File: config.mk
export PLATFORM = asap7
export DESIGN_NAME = core_id_reg_ctrl
export DESIGN_NICKNAME = d
export VERILOG_FILES = /design/src/rtl/core_id_reg_ctrl.sv
export SDC_FILE = /design/constraint.sdc
export NUM_CORES = 1
export LEC_CHECK = 0
export ABC_AREA = 1
export BUFFER_PORTS_ARGS = -buffer_cell BUFx2_ASAP7_75t_R
export CAP_MARGIN = 25
export CORE_UTILIZATION = 50
export CORNER = TC
export DETAILED_ROUTE_END_ITERATION = 10
export GPL_TIMING_DRIVEN = 0
export HOLD_SLACK_MARGIN = 15.0
export PLACE_DENSITY = 0.81
export SYNTH_ARGS = -nofsm -noshare
export SYNTH_HDL_FRONTEND = slang
export SYNTH_SLANG_ARGS = --single-unit
File: constraint.sdc
# times in ps, capacitances in fF
create_clock -name clk -period 480 [get_ports clk]
set_input_delay 96 -clock clk [delete_from_list [all_inputs] [get_ports clk]]
set_output_delay 96 -clock clk [all_outputs]
set_load 0.5 [all_outputs]
File: src/rtl/core_id_reg_ctrl.sv
// Write-port arbiter and long-latency hazard scoreboard for the ID-stage register file.
// Optional operand forwarding from the write port: define CORE_REG_CTRL_BYPASS_EN.
//
// state   | meaning
// --------+-----------------------------------------------------------
// ST_INIT | zeroing x0..x31 through the write port, ID held in stall
// ST_RUN  | wb/lu arbitration, pending scoreboard and stall generation
module core_id_reg_ctrl #(
  parameter int NREGS = 32
) (
  input  logic        clk,
  input  logic        rst,
  input  logic [4:0]  id_rs1_addr,
  input  logic        id_rs1_used,
  input  logic [4:0]  id_rs2_addr,
  input  logic        id_rs2_used,
  input  logic [4:0]  id_rd_addr,
  input  logic        id_valid,
  input  logic        id_long,
  output logic        id_stall,
  input  logic [31:0] rf_rd0_data,
  input  logic [31:0] rf_rd1_data,
  output logic [31:0] id_rs1_data,
  output logic [31:0] id_rs2_data,
  input  logic        wb_valid,
  input  logic [4:0]  wb_addr,
  input  logic [31:0] wb_data,
  input  logic        lu_valid,
  input  logic [4:0]  lu_addr,
  input  logic [31:0] lu_data,
  output logic        lu_ready,
  output logic        rf_write_en,
  output logic [4:0]  rf_write_addr,
  output logic [31:0] rf_write_data
);

  typedef enum logic {
    ST_INIT = 1'b0,
    ST_RUN  = 1'b1
  } state_t;

  state_t           state;
  state_t           state_nxt;
  logic [4:0]       clr_idx;
  logic [4:0]       clr_idx_nxt;
  logic [NREGS-1:0] pending;
  logic [NREGS-1:0] pending_nxt;
  logic [NREGS-1:0] clr_mask;
  logic [NREGS-1:0] set_mask;
  logic [NREGS-1:0] raw_pend;

  logic        in_run;
  logic        sel_valid;
  logic [4:0]  sel_addr;
  logic [31:0] sel_data;
  logic        lu_xfer;
  logic        raw_hit;
  logic        waw_hit;
  logic        coll_hit;
  logic        issue_long;

  always_ff @(posedge clk) begin
    if (rst) begin
      state   <= ST_INIT;
      clr_idx <= 5'd0;
      pending <= '0;
    end else begin
      state   <= state_nxt;
      clr_idx <= clr_idx_nxt;
      pending <= pending_nxt;
    end
  end

  always_comb begin
    state_nxt     = state;
    clr_idx_nxt   = clr_idx;
    sel_valid     = 1'b0;
    sel_addr      = 5'd0;
    sel_data      = 32'd0;
    lu_ready      = 1'b0;
    rf_write_en   = 1'b0;
    rf_write_addr = 5'd0;
    rf_write_data = 32'd0;
    case (state)
      ST_INIT: begin
        rf_write_en   = 1'b1;
        rf_write_addr = clr_idx;
        clr_idx_nxt   = clr_idx + 5'd1;
        if (clr_idx == 5'd31) begin
          state_nxt = ST_RUN;
        end
      end
      ST_RUN: begin
        // Writeback has no ready, so it always owns the port when present.
        lu_ready = ~wb_valid;
        if (wb_valid) begin
          sel_valid = 1'b1;
          sel_addr  = wb_addr;
          sel_data  = wb_data;
        end else if (lu_valid) begin
          sel_valid = 1'b1;
          sel_addr  = lu_addr;
          sel_data  = lu_data;
        end
        rf_write_en   = sel_valid & (sel_addr != 5'd0);
        rf_write_addr = sel_addr;
        rf_write_data = sel_data;
      end
      default: begin
        state_nxt   = ST_INIT;
        clr_idx_nxt = 5'd0;
      end
    endcase
  end

  assign in_run  = (state == ST_RUN);
  assign lu_xfer = lu_valid & lu_ready;

  always_comb begin
    clr_mask = '0;
    if (lu_xfer) begin
      clr_mask = {{(NREGS-1){1'b0}}, 1'b1} << lu_addr;
    end
  end

`ifdef CORE_REG_CTRL_BYPASS_EN
  // A result landing this cycle is forwarded, so its pending bit no longer blocks readers.
  assign raw_pend = pending & ~clr_mask;
  assign coll_hit = 1'b0;

  assign id_rs1_data = (rf_write_en && (rf_write_addr == id_rs1_addr)) ? rf_write_data
                                                                       : rf_rd0_data;
  assign id_rs2_data = (rf_write_en && (rf_write_addr == id_rs2_addr)) ? rf_write_data
                                                                       : rf_rd1_data;
`else
  assign raw_pend = pending;
  // Without forwarding, a reader of the register being written waits one cycle.
  assign coll_hit = rf_write_en &
                    ((id_rs1_used & (id_rs1_addr == rf_write_addr)) |
                     (id_rs2_used & (id_rs2_addr == rf_write_addr)));

  assign id_rs1_data = rf_rd0_data;
  assign id_rs2_data = rf_rd1_data;
`endif

  assign raw_hit = (id_rs1_used & (id_rs1_addr != 5'd0) & raw_pend[id_rs1_addr]) |
                   (id_rs2_used & (id_rs2_addr != 5'd0) & raw_pend[id_rs2_addr]);
  assign waw_hit = id_valid & (id_rd_addr != 5'd0) & pending[id_rd_addr];

  assign id_stall = in_run ? (id_valid & (raw_hit | waw_hit | coll_hit)) : 1'b1;

  assign issue_long = in_run & id_valid & id_long & ~id_stall & (id_rd_addr != 5'd0);

  always_comb begin
    set_mask = '0;
    if (issue_long) begin
      set_mask = {{(NREGS-1){1'b0}}, 1'b1} << id_rd_addr;
    end
  end

  // Set is applied after clear so a same-register race leaves the bit pending.
  always_comb begin
    pending_nxt    = (pending & ~clr_mask) | set_mask;
    pending_nxt[0] = 1'b0;
  end

endmodule

==> results.md, run 1 <==
- The worst hold endpoint is pending[20]$_SDFF_PP0_.
- For this run, the number of Yosys warnings is 1.
- Across the run, the number of max-cap violations was 0.
- Summing all placed instances gives a cell area of 88.69 um2.
- Clock-pin slew was measured on the worst setup and hold paths at 24 ps.
- The TritonCTS sink count is 37.
- For this block, the via count after detailed routing is 6890.
- Hold timing on the final database bottoms out at a slack of 48.68 ps.
- Of the available clock period, the critical path in the final layout requires 97.00%.
- Setup violations remaining at the end of the flow were counted as 0.
- The power per standard cell area is 2775 nW/um2.
- The aggregate global routing overflow is 0.
- The final layout contains routed wiring with a total length of 2105 um.
- The synthesized netlist occupies a cell area of 72.71 um2.
- The half-perimeter wire length after placement is 1780 um.
- After detailed routing, the number of vias per cell comes to 7.215.
- Counting I/O delays and the setup requirement, the final critical path takes 465.6 ps.
- In this run the standard cell core region covers 142.4 um2.
- From bottom edge to top edge, the die measures 14.06 um.
- For this design, the CTS-stage hold fixing added 0 buffers.
- Each instance of the synthesized netlist takes up on average 0.1102 um2.
- Summed over its instances, the top area cell type makes up 14.84% of the synthesized netlist area.
- Routability-driven placement finished with a final weighted congestion of 0.5873.
- The number of buffer cells added on primary ports is 184.
- Once detail routing completed, the nets flagged for antenna violations numbered 0.
- The slew at the pin with the worst max-slew slack is 87.49 ps.
- The setup total negative slack is 0 ps.
- The post-synthesis net count is 821.
- The flow ran to the end, and the final reports show no timing, DRC or antenna violations.
- The share of async-settable or async-resettable flops after synthesis is 0%.
- Entering global routing, the biggest net connects 13 pins.
- In the routed design, unresolved DRC markers number 0.
- After layout, the design draws a total of 0.2532 mW.
- The largest incremental delay on the critical path is 73 ps.
- The type of origin of the critical path is a register.
- Traced cell by cell, the critical path runs through INVx5 > BUFx12f > AOI21x1 > XOR2x2 > NAND3x1 > NOR2x1 > OAI21x1 > NAND2x1 > AOI21x1 > BUFx12 > INVx2 > BUFx2.
- For this block, the initial DRC count from the detailed router was 147.
- Synthesis instantiated 34 different standard cells from the library.
- At the worst endpoint, the arrival time is 370 ps.
- The floorplan step defined a die boundary enclosing 197.7 um2.
- The number of buffers created by CTS is 5.
- The remaining max-slew budget at the tightest pin is 72.66%.
- The via count of the first global-routing pass is 6364.
- The initialized floorplan defines 44 standard-cell rows.
- The clock passes through at most 2 buffers.
- The leakage power of the design is 83.00 nW.
- Setup repair after global routing left no endpoint under its margin.
- The width of the die is 14.06 um.
- 265 I/O pins were placed.
- The number of max-slew violations in the final report is 0.
- Counting every instance in the synthesized netlist gives 660.
- The number of failing hold endpoints at the final stage came to 0.
- The type of destination of the critical path is an output pin.
- The net total in the final layout is 1027.
- The class of the worst hold path is primary input to register.
- The initial utilization of the core area, before any placement, comes to 51.05%.
- The slowest cell on the critical path is DFFHQNx2_ASAP7_75t_R.
- The cell area after layout is 91.23 um2.
- The commonest cells after synthesis are BUFx2_ASAP7_75t_R, AOI21x1_ASAP7_75t_R, NAND2x1_ASAP7_75t_R, INVx1_ASAP7_75t_R, AO21x1_ASAP7_75t_R.
- The cell taking the most area after synthesis is DFFHQNx1_ASAP7_75t_R.
- In the post-synthesis netlist, the cell with the most instances is BUFx2_ASAP7_75t_R.
- The routed wire length per instance is 2.204 um.
- Sequential elements use 14.84% of the synthesized area.
- The critical path's most frequent cell is AOI21x1_ASAP7_75t_R.
- The worst-case IR drop observed on VDD is 891.4 uV.
- The H-tree was split into 2 levels.
- The number of search-and-repair iterations in the first detailed-routing pass is 4.
- The CTS tree is done.
- The post-synthesis register bit count is 37.
- The critical path in this run is classified as register to output pin.
- The maximum fanout along the worst path is 8.
- In the post-synthesis netlist, the biggest area contributors are DFFHQNx1_ASAP7_75t_R, AOI21x1_ASAP7_75t_R, BUFx2_ASAP7_75t_R.
- The tree is rooted in a BUFx4_ASAP7_75t_R.
- STA puts the critical path data required time at 384 ps.
- The source of the worst register-to-register timing path is in_run$_SDFF_PP0_.
- The clock tree skew after final layout is 4.142 ps.
- In the synthesized netlist the dominant register cell turns out to be DFFHQNx1_ASAP7_75t_R.
- The count of cells along the worst register-to-register path is 14.
- The area added between synthesis and finish is 25.47%.
- The startpoint identified for the worst hold timing path is rst.
- The share of cells above drive strength 1 is 44.18%.
- Counting instances, the worst hold path has a depth of 2.
- The worst reg-to-reg setup slack is 104 ps.
- The worst register-to-register path ends at pending[11]$_SDFF_PP0_.
- The diode insertion count for antenna repair is 0.
- The highest attainable clock frequency is 2148 MHz.
- For this run, the total global-route usage over all layers was measured as 12.43%.
- The first global-routing pass estimated 3164 um of wire.
- The clock latency on the worst-skew pair is 57 ps.
[registers in the layout, indices dropped and copies added, names as in the netlist]
| register | flops |
|---|---|
| pending | 31 |
| clr_idx | 5 |
| in_run | 1 |
[metal layers]
layer  global-route usage (%)  wire length [um]
M5                      5.491               191
M2                      28.19               694
M7                          0                 0
M6                          0                 4
M4                      3.642               278
M3                      23.48               936
[report_power, final]
group / total [mW] / internal [mW] / switching [mW]
Sequential: 0.0920 / 0.0912 / 0.000816
Combinational: 0.0960 / 0.0457 / 0.0502
Clock: 0.0652 / 0.0326 / 0.0325
Total: 0.253 / 0.170 / 0.0835
[worst max-delay path by stage]
stage | slack [ps] | to | startpoint
after floorplan | 54 | id_stall | lu_addr[0]
after global placement | -6 | id_stall | id_rs1_addr[0]
after detailed placement | -6 | id_stall | id_rs1_addr[0]
after CTS | 7 | id_stall | id_rs1_addr[0]
after global routing | 0.4 | id_stall | in_run$_SDFF_PP0_
final | 14 | id_stall | in_run$_SDFF_PP0_
[cell usage in the layout, fill, tap and decap left out, drive strengths merged]
cell type	netlist	routed
DFFHQN	37	37
OR4	1	1
OR5	1	1
AO21	45	45
BUF	126	332
INV	68	69
XOR2	7	7
OA21	8	8
AND4	16	16
AND3	9	9
AOI21	72	72
AND5	30	30
OR3	2	2
OA211	1	1
OAI21	43	43
OR2	1	1
NAND3	35	35
NAND2	72	72
AND2	12	12
AOI211	2	2
AO32	32	32
NOR3	3	3
NOR2	37	37
[per-stage QoR]
stage	util, %	setup WS, ps	cells
after detailed placement	62.27	-6.300	932
after global routing	64.06	0.3507	955
after CTS	63.29	7.347	945
after global placement	62.27	-6.183	932
after floorplan	-	54.04	660
final	64.06	14.38	955
[worst max-delay path, delay by kind of cell, from the launching register on]
family	cells	cell delay, ps
DFF	1	73
buffers and inverters	5	98
xor gates and xnor gates	1	41
and+or+nand+nor	3	47
AOI/OAI and AO/OA	3	50
[final cells by class]
cell class,instances,area (um2)
plain buffers,125,11.18
clock buffers,7,0.8311
clock inverters,1,0.1021
fillers,820,51.19
inverters,68,3.208
multi-input cells,429,47.72
flip-flops and latches,37,10.80
well taps,88,2.566
repair buffers,200,14.81
[cell families after synthesis]
group                  count (synthesis)  synth area share [%]
AO/OA/AOI/OAI                        203                 30.76
XOR/XNOR                               7                 1.544
buffers and inverters                194                 19.77
flip-flops                            37                 14.84
AND/OR/NAND/NOR                      219                 33.09
[timing repair]
action	4_1_cts	5_1_grt
gates resized for setup	3	6
pin swaps	3	7
setup buffers	5	11
setup endpoints to repair	1	1
(Power assumes the default switching activity.)
==> inputs of run 2 (changes only) <==
--- a/config.mk
+++ b/config.mk
@@ -10,6 +10,7 @@
 export CAP_MARGIN = 25
 export CORE_UTILIZATION = 50
 export CORNER = TC
+export CTS_BUF_LIST = BUFx8_ASAP7_75t_R BUFx16f_ASAP7_75t_R
 export DETAILED_ROUTE_END_ITERATION = 10
 export GPL_TIMING_DRIVEN = 0
 export HOLD_SLACK_MARGIN = 15.0
==> run 2 against run 1 <==
Compared with the run above:
- register-to-register slack better by 16 ps
- largest cell class unchanged
- sequential power increased by 0.9%
- global-route usage about the same
- critical path depth up 4
- clock skew is 1.2 ps lower
- power up 5.4%
- worst setup slack got worse by 2.7 ps
- via count increased by 0.42%
- maximum frequency is 0.57% lower
==> results.md, run 2 (synthesis results as in run 1) <==
- Leaving out fill and tap cells, the most frequent cells in the layout are BUFx2_ASAP7_75t_R, NAND2x1_ASAP7_75t_R, AOI21x1_ASAP7_75t_R.
- The final wirelength is 2097 um.
- The data arrival time of the critical path is 372 ps.
- The family with the most delay on the worst path is buffers and inverters.
- Counting the fill cells in the layout gives 815.
- The net load switching power is 0.08471 mW.
- The type of origin of the critical path is a primary input.
- The total power is 0.2667 mW.
- After clock tree synthesis, the flow added hold-fix buffers numbering 0.
- The final setup violation count is 0.
- In this design, the stage delay of the slowest critical-path cell is 29 ps.
- The register share of total power is 34.8%.
- At the worst endpoint, the required time is 384 ps.
- For this run, the total global-route usage over all layers was measured as 12.40%.
- The half-perimeter wire length after placement is 1780 um.
- The count of cells along the worst register-to-register path is 13.
- The DRC marker count from the first detailed-route iteration is 171.
- Of the total power, combinational logic draws 35.9%.
- The longest clock path from root to sink contains 2 buffers.
- After clock tree synthesis, the clock-pin slew on the worst setup and hold paths is 16 ps.
- The number of max-slew violations in the final report is 0.
- At the later pin of the worst-skew pair, clock insertion delay measures 49 ps.
- The max capacitance violation total is 0.
- The pre-CTS setup slack is -6.300 ps.
- Row generation in the floorplan step produced 44 rows.
- The routed wire length per instance is 2.210 um.
- The worst register-to-register path ends at pending[27]$_SDFF_PP0_.
- The area occupied by multi-input gates is 47.55 um2.
- In this run the remaining antenna-violating nets after routing total 0.
- Detailed routing inserted a total of 6919 vias.
- The signal on the critical path passes through BUFx2 > INVx2 > BUFx6f > BUFx6f > NAND2x1 > AOI21x1 > OAI21x1 > NAND3x1 > OAI21x1 > NOR2x1 > NOR3x1 > NAND2x1 > AOI21x1 > BUFx12 > INVx1 > BUFx2.
- After layout, the worst path uses 97.56% of the clock period.
- The first global-routing pass estimated 3157 um of wire.
- Setup slack on the worst reg-to-reg path comes out at 119 ps.
- For this design, the slowest cell found on the critical path is BUFx12_ASAP7_75t_R.
- The class of the worst hold path is primary input to register.
- The highest attainable clock frequency is 2135 MHz.
- The most common cell after layout, fill and taps aside is BUFx2_ASAP7_75t_R.
- The critical path contains buffers and inverters numbering 7 combined.
- The number of failing hold endpoints at the final stage came to 0.
- The diode insertion count for antenna repair is 0.
- The number of buffers created by CTS is 5.
- The internal portion of the total power is 0.1819 mW.
- In the routed layout, each cell is associated on average with a via count of 7.291.
- The number of buffer cells added on primary ports is 184.
- The share of cells above drive strength 1 is 43.32%.
- The width of the die is 14.06 um.
- The run finished with clean final reports.
- Registers take 10.80 um2.
- The aggregate global routing overflow is 0.
- The leakage power of the design is 81.60 nW.
- The clock tree skew after final layout is 2.899 ps.
- After layout, the minimum clock period comes to 468.3 ps.
- The H-tree depth is 2.
- The maximum resistive drop on vdd is 1061 uV.
- The worst setup path is captured at an output pin.
- CTS saw 37 sinks.
- The via count of the first global-routing pass is 6338.
- The remaining max-slew budget at the tightest pin is 72.55%.
- The area added between synthesis and finish is 24.83%.
- The worst setup path endpoint is id_stall.
- The register with the most flip-flops in the layout has 31 of them.
- Counting flops per register, the top entry is pending.
- In the final design database the tool counted 1021 nets.
- In this run, placement finished with an instance count of 932.
- After detailed routing, the number of remaining DRC violations is 0.
- In this run the worst path has a maximum fanout of 6.
- The CTS tree is done.
- The kind of critical path is primary input to output pin.
- The first detailed-routing pass ran for 4 iterations.
- The clock network fraction of total power is 29.3%.
- The critical path runs through a total of 16 cells.
- The die is 14.06 um tall.
- Setup repair after global routing left no endpoint under its margin.
- In this run the power density over the cells is 2939 nW/um2.
- During I/O placement, the number of pins put on the boundary was 265.
- At the pin with the least slew margin, the transition time is 87.85 ps.
- The floorplan die area is 197.7 um2.
- The cell sitting at the root of the clock tree is a BUFx8_ASAP7_75t_R.
- The beginning of the critical path is id_rs1_addr[0].
- Net switching is 31.76% of the power.
- The total area inside the core boundary comes to 142.4 um2.
- The last weighted congestion value of the routability-driven placer is 0.5873.
- The non-filler instance count after layout is 949.
- The initial core utilization is 51.05%.
- Entering global routing, the biggest net connects 13 pins.
- The final worst slack is 11.71 ps.
- Summed over all failing endpoints, the final setup total negative slack is 0 ps.
- The source of the worst register-to-register timing path is in_run$_SDFF_PP0_.
## run 2: per-stage QoR
stage / hold WS [ps] / utilization [%] / area, um2
after floorplan: 64.17 / - / 72.71
after global placement: 66.23 / 62.27 / 88.69
after detailed placement: 66.74 / 62.27 / 88.69
after CTS: 59.69 / 63.30 / 90.15
after global routing: 59.94 / 63.73 / 90.76
final: 59.51 / 63.73 / 90.76
## run 2: how the worst min path moves through the flow
stage                                 startpoint                endpoint  slack (ps)  cells after the start
after floorplan           pending[20]$_SDFF_PP0_  pending[20]$_SDFF_PP0_          64                      2
after global placement    pending[28]$_SDFF_PP0_  pending[28]$_SDFF_PP0_          66                      2
after detailed placement  pending[28]$_SDFF_PP0_  pending[28]$_SDFF_PP0_          67                      2
after CTS                                    rst  pending[20]$_SDFF_PP0_          60                      2
after global routing                         rst  pending[20]$_SDFF_PP0_          60                      2
final                                        rst  pending[20]$_SDFF_PP0_          60                      2
## run 2: worst register-to-register path: stages, from the launching register on
cell,delay (ps)
DFFHQNx2_ASAP7_75t_R,71
INVx5_ASAP7_75t_R,21
BUFx6f_ASAP7_75t_R,26
AOI21x1_ASAP7_75t_R,22
XOR2x2_ASAP7_75t_R,35
NAND3x1_ASAP7_75t_R,14
NOR2x1_ASAP7_75t_R,15
OAI21x1_ASAP7_75t_R,16
NAND2x1_ASAP7_75t_R,16
AOI21x1_ASAP7_75t_R,20
BUFx3_ASAP7_75t_R,32
BUFx12f_ASAP7_75t_R,30
NAND3x1_ASAP7_75t_R,17
AOI21x1_ASAP7_75t_R,13
## run 2: cell type report
| class | count | area share [%] |
|---|---|---|
| Buffer | 125 | 12.22 |
| Clock buffer | 6 | 1.157 |
| Clock inverter | 2 | 0.1767 |
| Inverter | 68 | 3.518 |
| Multi-Input combinational cell | 429 | 52.39 |
| Sequential cell | 37 | 11.90 |
| Tap cell | 88 | 2.827 |
| Timing Repair Buffer | 194 | 15.81 |
## run 2: timing repair
| item | in CTS | in global routing |
|---|---|---|
| hold endpoints to repair | 0 | 0 |
| pin swaps | 1 | 4 |
| gates resized for setup | 3 | 4 |
| setup buffers | 2 | 8 |
| endpoints found under the setup margin | 1 | 1 |
## run 2: routing by layer
metal | vias up | global-route usage, % | routed length, um
M7 | - | 0 | 0
M6 | 2 | 0 | 3
M5 | 6 | 5.364 | 188
M4 | 221 | 3.824 | 285
M3 | 676 | 23.33 | 928
M2 | 3390 | 28.16 | 690
M1 | 2624 | - | -
## run 2: power by group through the flow
stage	clock [mW]	sequential (mW)	combinational, mW
2_1_floorplan	0	0.0958	0.0658
3_3_place_gp	0	0.0959	0.0941
3_5_place_dp	0	0.0959	0.0945
4_1_cts	0.0779	0.0929	0.0949
5_1_grt	0.0812	0.0926	0.100
6_report	0.0781	0.0928	0.0959
